===== src/rtl/serial_adder_pkg.sv =====
// Shared definitions for the bit-serial adder: FSM state encoding and the
// default operand width.
package serial_adder_pkg;

    // Default operand/result width in bits (legal range 2..32).
    localparam int DEFAULT_WIDTH = 8;

    // Control FSM states. busy is exactly RUN, done is exactly DONE.
    typedef enum logic [1:0] {
        IDLE = 2'b00,
        RUN  = 2'b01,
        DONE = 2'b10
    } state_t;

endpackage


===== src/rtl/serial_adder_full_adder.sv =====
// Gate-level one-bit full adder cell (module full_adder).
// Port order is (s, c_out, a, b, c_in).
module full_adder (
    output logic s,
    output logic c_out,
    input  logic a,
    input  logic b,
    input  logic c_in
);

    logic p;

    // Propagate term shared by the sum and the carry.
    assign p     = a ^ b;
    assign s     = p ^ c_in;
    assign c_out = (a & b) | (c_in & p);

endmodule


===== src/rtl/serial_adder.sv =====
// Bit-serial adder: adds two WIDTH-bit operands plus carry-in LSB-first,
// one bit per clock, through a single full_adder cell and a registered
// carry loop.
//
// Build option: define SERIAL_ADDER_OVF_EN to add the signed-overflow
// output ovf. Without it the port and its logic are absent.
//
// Handshake: start is accepted on a rising edge only while busy=0
// (state IDLE or DONE); a, b and c_in are sampled on that edge only.
// busy is high for the WIDTH cycles of RUN, done pulses for one cycle
// afterwards, and sum/c_out(/ovf) stay stable from done until the next
// accepted start. start while busy is dropped without any indication.
module serial_adder
    import serial_adder_pkg::*;
#(
    parameter int WIDTH = DEFAULT_WIDTH
) (
    input  logic             clk,
    input  logic             rst_n,
    input  logic             start,
    input  logic [WIDTH-1:0] a,
    input  logic [WIDTH-1:0] b,
    input  logic             c_in,
    output logic             busy,
    output logic             done,
    output logic [WIDTH-1:0] sum,
    output logic             c_out
`ifdef SERIAL_ADDER_OVF_EN
    ,
    output logic             ovf
`endif
);

    // Bit counter just wide enough to index the operand bits.
    localparam int CW = (WIDTH > 1) ? $clog2(WIDTH) : 1;
    localparam logic [CW-1:0] LAST_BIT = CW'(WIDTH - 1);

    // FSM state, visible by name for checkers bound to this module.
    state_t state;
    state_t next_state;

    logic [WIDTH-1:0] sa;
    logic [WIDTH-1:0] sb;
    logic             cy;
    logic [CW-1:0]    cnt;
    logic             s;
    logic             co;
    logic             accept;
    logic             last_bit;

    // A new operation is taken only when no addition is in progress.
    assign accept   = start && ((state == IDLE) || (state == DONE));
    assign last_bit = (cnt == LAST_BIT);

    // Single full adder works on the current LSBs and the carry loop.
    full_adder u_cell (
        .s     (s),
        .c_out (co),
        .a     (sa[0]),
        .b     (sb[0]),
        .c_in  (cy)
    );

    // FSM state register.
    always_ff @(posedge clk or negedge rst_n) begin
        if (!rst_n) begin
            state <= IDLE;
        end else begin
            state <= next_state;
        end
    end

    // FSM next-state logic.
    always_comb begin
        next_state = state;
        case (state)
            IDLE:    if (start) next_state = RUN;
            RUN:     if (last_bit) next_state = DONE;
            DONE:    next_state = start ? RUN : IDLE;
            default: next_state = IDLE;
        endcase
    end

    // FSM outputs decoded straight from the state.
    always_comb begin
        busy = 1'b0;
        done = 1'b0;
        case (state)
            RUN:     busy = 1'b1;
            DONE:    done = 1'b1;
            default: ;
        endcase
    end

    // Operand shift registers, carry loop, bit counter and result capture.
    always_ff @(posedge clk or negedge rst_n) begin
        if (!rst_n) begin
            sa    <= '0;
            sb    <= '0;
            cy    <= 1'b0;
            cnt   <= '0;
            sum   <= '0;
            c_out <= 1'b0;
`ifdef SERIAL_ADDER_OVF_EN
            ovf   <= 1'b0;
`endif
        end else if (accept) begin
            sa  <= a;
            sb  <= b;
            cy  <= c_in;
            cnt <= '0;
        end else if (state == RUN) begin
            sa  <= {1'b0, sa[WIDTH-1:1]};
            sb  <= {1'b0, sb[WIDTH-1:1]};
            sum <= {s, sum[WIDTH-1:1]};
            cy  <= co;
            if (last_bit) begin
                // Counter holds on the final bit so it never wraps.
                c_out <= co;
`ifdef SERIAL_ADDER_OVF_EN
                // Carry into the MSB differs from carry out of it.
                ovf   <= cy ^ co;
`endif
            end else begin
                cnt <= cnt + 1'b1;
            end
        end
    end

endmodule


===== config.mk =====
export PLATFORM = ihp-sg13g2
export DESIGN_NAME = serial_adder
export DESIGN_NICKNAME = d
export VERILOG_FILES = /design/src/rtl/serial_adder_pkg.sv /design/src/rtl/serial_adder_full_adder.sv /design/src/rtl/serial_adder.sv
export SDC_FILE = /design/constraint.sdc
export NUM_CORES = 1
export LEC_CHECK = 0
export BUFFER_PORTS_ARGS = -buffer_cell sg13g2_buf_2
export CORE_MARGIN = 24
export CORE_UTILIZATION = 35
export CTS_CLUSTER_DIAMETER = 200
export DETAILED_ROUTE_END_ITERATION = 10
export PLACE_DENSITY = 0.62
export SETUP_SLACK_MARGIN = 0.3
export SYNTH_ARGS = -nofsm -noshare
export SYNTH_HDL_FRONTEND = slang
export SYNTH_SLANG_ARGS = --single-unit

===== constraint.sdc =====
create_clock -name clk -period 1.1 [get_ports clk]
set_clock_uncertainty 0.2 [all_clocks]
set_input_delay 0.055 -clock clk [delete_from_list [all_inputs] [get_ports clk]]
set_output_delay 0.055 -clock clk [all_outputs]
set_load 0.05 [all_outputs]

==> results by group, run 1 <==
Synthesis
  • Mapped Area: 2640 µm²
  • #FFs+latches synth: 31
  • Cells after Synth: 115
  • Post-synthesis sequential area ratio: 57.53%
  • Post-synthesis cell type count: 24
  • Yosys warns: 1
  • Syn_area_per_cell: 22.96 µm²
  • Mapped Nets: 135

Timing
  • Max-fanout violation count: 0
  • Relative slew slack: 90.70%
  • Final WS setup: 15.42 ps
  • Endpoints failing hold: 2
  • Final Max Slew Viols: 0
  • Hold_ws: -53.01 ps
  • RSZ-0062 raised after global routing: true
  • Final Cycle Share: 98.60%
  • Period minus WS final: 1085 ps
  • TNS Setup: 0 ps
  • Achievable frequency: 922.0 MHz
  • Worst Tran Pin Value: 233.2 ps
  • Final setup fails: 0

GRT
  • Vias in the first global route: 1175
  • Overflow after GRT: 0
  • Initial antenna violation count: 0
  • First-pass GRT wire length: 8006 µm
  • Largest net degree at the start of global routing: 9
  • Gr usage total: 4.179%

Worst setup path
  • Critical path destination: sb[5]
  • Worst Setup Start Kind: register
  • WP data required: 1000 ps
  • Crit path launch: state[1]
  • Worst reg-to-reg path cell count: 5
  • Reg2Reg Setup Slack: 20 ps
  • Crit-path cells: nand2b_2 > buf_2 > buf_8 > mux2_2 > mux2_1
  • Reg2reg start: state[1]
  • Max incr delay on CP: 190 ps
  • WP data arrival: 990 ps
  • End of the worst register-to-register path: sb[5]
  • CP endpoint kind: register
  • Crit-path slowest cell: dfrbpq_1
  • Setup CP Type: reg2reg
  • Largest fanout on the critical path: 8

Drt
  • DR vias/cell: 5.423
  • DRT iter0 DRCs: 67
  • WL/cell: 26.32 µm
  • Vias: 1128
  • Final WL: 5474 µm
  • 1st-pass router iterations: 4
  • Post-route ant nets: 0
  • # DRC: 0

Floorplan
  • Die Area: 18180 µm²
  • Initial Utilization: 36.74%
  • IO Pins: 31
  • # Taps: 0
  • Die H: 134.9 µm
  • Die Span X: 134.9 µm
  • CORE AREA: 7185 µm²
  • Row cnt: 22

Clock tree
  • Hold-fix buffers, CTS: 18
  • Longest Clk Path Bufs: 2
  • Skew-Pair Late Insertion Delay: 220 ps
  • # H-tree levels: 3
  • Number of CTS-inserted buffers: 9
  • Root Driver: buf_4
  • # clock sinks: 31
  • CTS tree: built
  • Clock slew at reported path FFs: 40 ps

Flow run
  • Max-cap violations: 0

Layout
  • Fraction of layout cells with a size suffix above 1: 39.42%
  • Post-route design area: 3993 µm²
  • Area Growth Syn to Fin: 51.27%
  • Nets: 223
  • Commonest non-fill, non-tap cell in the layout: buf_1
  • Most frequent cells in the layout: 29 x buf_1, 28 x mux2_1, 23 x buf_2
  • Antenna cells: 0

Power and ir drop
  • Pwr/cell area: 1475 nW/µm²
  • Leakage: 240.2 nW
  • VDD IR-drop max: 9.489 mV

Place
  • Hpwl dp: 3393 µm
  • GPL Wtd Cong: 0.5110
  • I/O Buffers: 30
  • Worst slack, placed: 44.66 ps
  • Post-DP Area: 2905 µm²

Min path
  • HP Class: in2reg

Status
  • Failing checks: hold timing
  • Status: finished, violations left
## sequential cells by signal (all words and copies together) (netlist names)
signal / cells
sa: 8
sum: 8
sb: 8
cy: 1
c_out: 1
cnt: 3
state: 2
## metal layers
layer / vias to the layer above / wire [µm] / GRT usage, %
Metal1: 607 / - / -
Metal2: 506 / 3321 / 11.52
Metal3: 15 / 2071 / 5.864
Metal4: 0 / 81 / 0
Metal5: - / 0 / 0
## layout make-up
class,instances,area [µm²]
Inverter,4,34.47
Clock inverter,1,5.443
Fill cell,372,3192
Sequential cell,31,1537
Multi-Input combinational cell,74,1038
Timing Repair Buffer,83,1205
Clock buffer,15,174.2
## power by group
| group | total (mW) | internal (mW) | switching, mW |
|---|---|---|---|
| Combinational | 2.65 | 1.60 | 1.05 |
| Clock | 0.663 | 0.363 | 0.300 |
| Sequential | 2.58 | 2.30 | 0.276 |
| Total | 5.89 | 4.27 | 1.62 |
## synth_stat cells, drive strengths merged
cell type  instances  area share [%]
xnor2              1            0.55
a221oi             1            0.55
o21ai              5             1.7
and3               1            0.48
inv                4             1.3
mux2              30              21
and2               1            0.41
nand2              5             1.4
nor3               5             1.7
a22oi              1            0.41
xor2               1            0.55
a21oi              5             1.7
and4               1            0.55
nand2b             2            0.89
nor2b              2            0.69
nand3              4             1.4
dfrbpq            31              58
nor2               9             2.5
buf                6             4.9
## through the flow
stage                     std cells  util [%]  total power, mW
after floorplan                 115         -            4.054
after global placement          151     40.43            4.179
after detailed placement        151     40.43            4.222
after CTS                       191     52.30            5.578
after global routing            208     55.58            6.167
final                           208     55.58            5.890
## timing repair
action	CTS	global route
pin swaps	6	5
hold endpoints to repair	20	2
setup endpoints to repair	42	41
gates resized for setup	47	17
setup buffers	6	17
## how the worst min path moves through the flow
| stage | from | end | slack (ps) | cells after the start |
|---|---|---|---|---|
| floorplan | rst_n | c_out | -50 | 0 |
| global placement | b[7] | sb[7] | 20 | 3 |
| detailed placement | a[7] | sa[7] | 30 | 3 |
| CTS | start | cnt[2] | -60 | 3 |
| global route | start | sa[7] | -70 | 4 |
| finish | start | sa[7] | -50 | 4 |
## logic make-up after synthesis
family | share of synthesized area, %
AOI/OAI and AO/OA | 4.397
DFF | 57.53
buffers and inverters | 6.254
muxes | 20.76
xor gates and xnor gates | 1.100
and+or+nand+nor | 9.966
## critical path, delay by kind of cell, from the launching register on
kind | cells | cell delay, ps
mux | 2 | 280
flops | 1 | 190
buf+inv | 2 | 190
simple gates | 1 | 110
No activity file was read; power rests on OpenSTA's default activity.
==> inputs of run 2 (changes only) <==
--- a/config.mk
+++ b/config.mk
@@ -7,10 +7,10 @@
 export LEC_CHECK = 0
 export BUFFER_PORTS_ARGS = -buffer_cell sg13g2_buf_2
 export CORE_MARGIN = 24
-export CORE_UTILIZATION = 35
+export CORE_UTILIZATION = 49
 export CTS_CLUSTER_DIAMETER = 200
 export DETAILED_ROUTE_END_ITERATION = 10
-export PLACE_DENSITY = 0.62
+export PLACE_DENSITY = 0.81
 export SETUP_SLACK_MARGIN = 0.3
 export SYNTH_ARGS = -nofsm -noshare
 export SYNTH_HDL_FRONTEND = slang
==> results by group, run 2 (synthesis gave the netlist of run 1 again) <==
Worst setup path
  • WP data arrival: 1010 ps (+20 ps)
  • Setup CP Type: reg2reg
  • Crit-path cells: nand2b_2 > buf_8 > inv_8 > buf_1 > buf_1 > nor3_1 > nor3_1
  • Crit-path slowest cell: dfrbpq_1
  • WP data required: 980 ps (-20 ps)
  • Largest fanout on the critical path: 6 (-2)
  • Worst reg-to-reg path cell count: 7 (+2)
  • CP endpoint kind: register
  • Worst Setup Start Kind: register
  • Max incr delay on CP: 180 ps (about the same)

Timing
  • TNS Setup: -171.8 ps (-171.8 ps)
  • Final WS setup: -36.55 ps (-51.96 ps)
  • Relative slew slack: 90.87% (+0.17 points)
  • Max-fanout violation count: 0 (unchanged)
  • Final Cycle Share: 103.3% (+4.7 points)
  • Hold_ws: -9.705 ps (+43.31 ps)
  • Worst Tran Pin Value: 229.0 ps (-4.268 ps)
  • Period minus WS final: 1137 ps (+51.96 ps)
  • Final Max Slew Viols: 0 (unchanged)
  • RSZ-0062 raised after global routing: true
  • Achievable frequency: 879.9 MHz (-4.6%)
  • Final setup fails: 11 (+11)
  • Endpoints failing hold: 1 (-1)

Drt
  • 1st-pass router iterations: 4 (unchanged)
  • Final WL: 5781 µm (+5.6%)
  • Post-route ant nets: 0 (unchanged)
  • DRT iter0 DRCs: 107 (+60%)
  • Detailed-routed wire length on Metal4: 93 µm (+15%)
  • WL/cell: 28.34 µm (+7.7%)
  • Metal2 WL: 3387 µm (+2.0%)
  • Vias: 1201 (+6.5%)
  • # DRC: 0 (unchanged)
  • Metal3 WL post-DR: 2300 µm (+11%)
  • DR vias/cell: 5.887 (+8.6%)

Status
  • Failing checks: hold timing, setup timing
  • Status: finished, violations left

Clock tree
  • CTS tree: built
  • Skew-Pair Late Insertion Delay: 210 ps (about the same)
  • Root Driver: buf_4
  • Longest Clk Path Bufs: 2 (unchanged)
  • # H-tree levels: 3 (unchanged)
  • Hold-fix buffers, CTS: 18 (unchanged)
  • Clock slew at reported path FFs: 40 ps (about the same)
  • Number of CTS-inserted buffers: 9 (unchanged)
  • # clock sinks: 31 (unchanged)

Layout
  • Top flop regs: sa: 8 flops, sb: 8 flops, sum: 8 flops
  • Fraction of layout cells with a size suffix above 1: 34.80% (-4.6 points)
  • Area Growth Syn to Fin: 47.35%
  • Nets: 219 (-1.8%)
  • Most frequent cells in the layout: 28 x mux2_1, 28 x buf_1, 21 x dfrbpq_1
  • Fillers: 167 (-55%)
  • Antenna cells: 0 (unchanged)

Power and ir drop
  • Reg power frac: 44.6% (+0.8 points)
  • Gate power share: 44.0% (-0.9 points)
  • Total power: 5.795 mW (-1.6%)
  • Psw: 1.632 mW (+0.57%)
  • VDD IR-drop max: 9.896 mV (+4.3%)
  • Internal Pwr Total: 4.164 mW (-2.4%)
  • Pwr/cell area: 1490 nW/µm² (+1.0%)
  • Clock share of power: 11.4% (about the same)
  • Switching share of power: 28.15% (+0.61 points)
  • Leakage: 113.3 nW (-53%)

Floorplan
  • Die Area: 14740 µm² (-19%)
  • IO Pins: 31 (unchanged)
  • # Taps: 0 (unchanged)
  • Initial Utilization: 53.18% (+16 points)
  • CORE AREA: 4964 µm² (-31%)
  • Die H: 121.4 µm (-10%)
  • Row cnt: 18 (-18%)
  • Die Span X: 121.4 µm (-10%)

GRT
  • Gr usage total: 5.290% (+1.1 points)
  • Grt Metal3 use: 7.867% (+2.0 points)
  • Metal2 usage: 13.91% (+2.4 points)
  • GRT busiest layer: Metal2
  • Metal4 Use GR: 0.1300% (+0.13 points)
  • Overflow after GRT: 0 (unchanged)
  • First-pass GRT wire length: 8323 µm (+4.0%)
  • Largest net degree at the start of global routing: 9 (unchanged)
  • Initial antenna violation count: 0 (unchanged)
  • Vias in the first global route: 1246 (+6.0%)

Min path
  • HP Class: in2reg
  • Hold Crit Depth: 4 (unchanged)

Place
  • GPL Wtd Cong: 0.4747 (-7.1%)
  • Hpwl dp: 3417 µm (+0.71%)
  • I/O Buffers: 30 (unchanged)

Flow run
  • Max-cap violations: 0 (unchanged)
==> run 2: power groups by stage <==
stage	registers [mW]	clock network [mW]	logic (mW)
floorplan	2.72	0	1.33
global placement	2.50	0	1.62
detailed placement	2.53	0	1.66
CTS	2.56	0.650	2.24
global route	2.63	0.719	2.71
finish	2.58	0.663	2.55
==> run 2: stage by stage <==
step | util [%] | instances | hold slack [ps] | cell area [µm²] | worst slack [ps]
floorplan | - | 115 | -47.99 | 2711 | 69.35
global placement | 58.41 | 153 | 23.36 | 2899 | 44.75
detailed placement | 58.41 | 153 | 27.33 | 2899 | 20.77
CTS | 74.49 | 192 | -50.00 | 3698 | 56.39
global route | 78.36 | 204 | -2.424 | 3890 | -87.05
finish | 78.36 | 204 | -9.705 | 3890 | -36.55
==> run 2: critical path, delay by kind of cell, from the launching register on <==
kind / cells / cell delay, ps
flip-flops: 1 / 180
buffers and inverters: 4 / 290
AND/OR/NAND/NOR: 3 / 320
==> run 2: repair_timing <==
| item | CTS | global route |
|---|---|---|
| endpoints found under the setup margin | 42 | 41 |
| resized for setup | 39 | 19 |
| hold endpoints to repair | 21 | 1 |
| setup buffers | 5 | 12 |
| pin swaps | 1 | 1 |
| cloned | 0 | 0 |
==> run 2: path summary, 6_finish.rpt <==
check                      startpoint    end  slack, ps
hold reg to reg                 sa[7]  sa[7]        100
hold / removal                  start     cy        -10
min in group asynchronous       rst_n  sb[4]         60
setup reg to reg             state[1]  sb[0]        -40
max in group asynchronous       rst_n     cy        370
setup / recovery             state[1]  sb[0]        -40
==> run 2: area by class of cell <==
class                      count  area [µm²]  area share, %
inverter                       4       34.47         0.8862
timing repair buffer          79        1141          29.34
clock buffer                  15       174.2          4.478
sequential                    31        1537          39.51
clock inverter                 1       5.443         0.1399
multi-input combinational     74       997.9          25.65
==> run 2: per-layer routing <==
layer	share of wire, %	vias to the layer above
Metal1	-	599
Metal2	59	573
Metal3	40	29
Metal4	1.6	0
Metal5	0	-
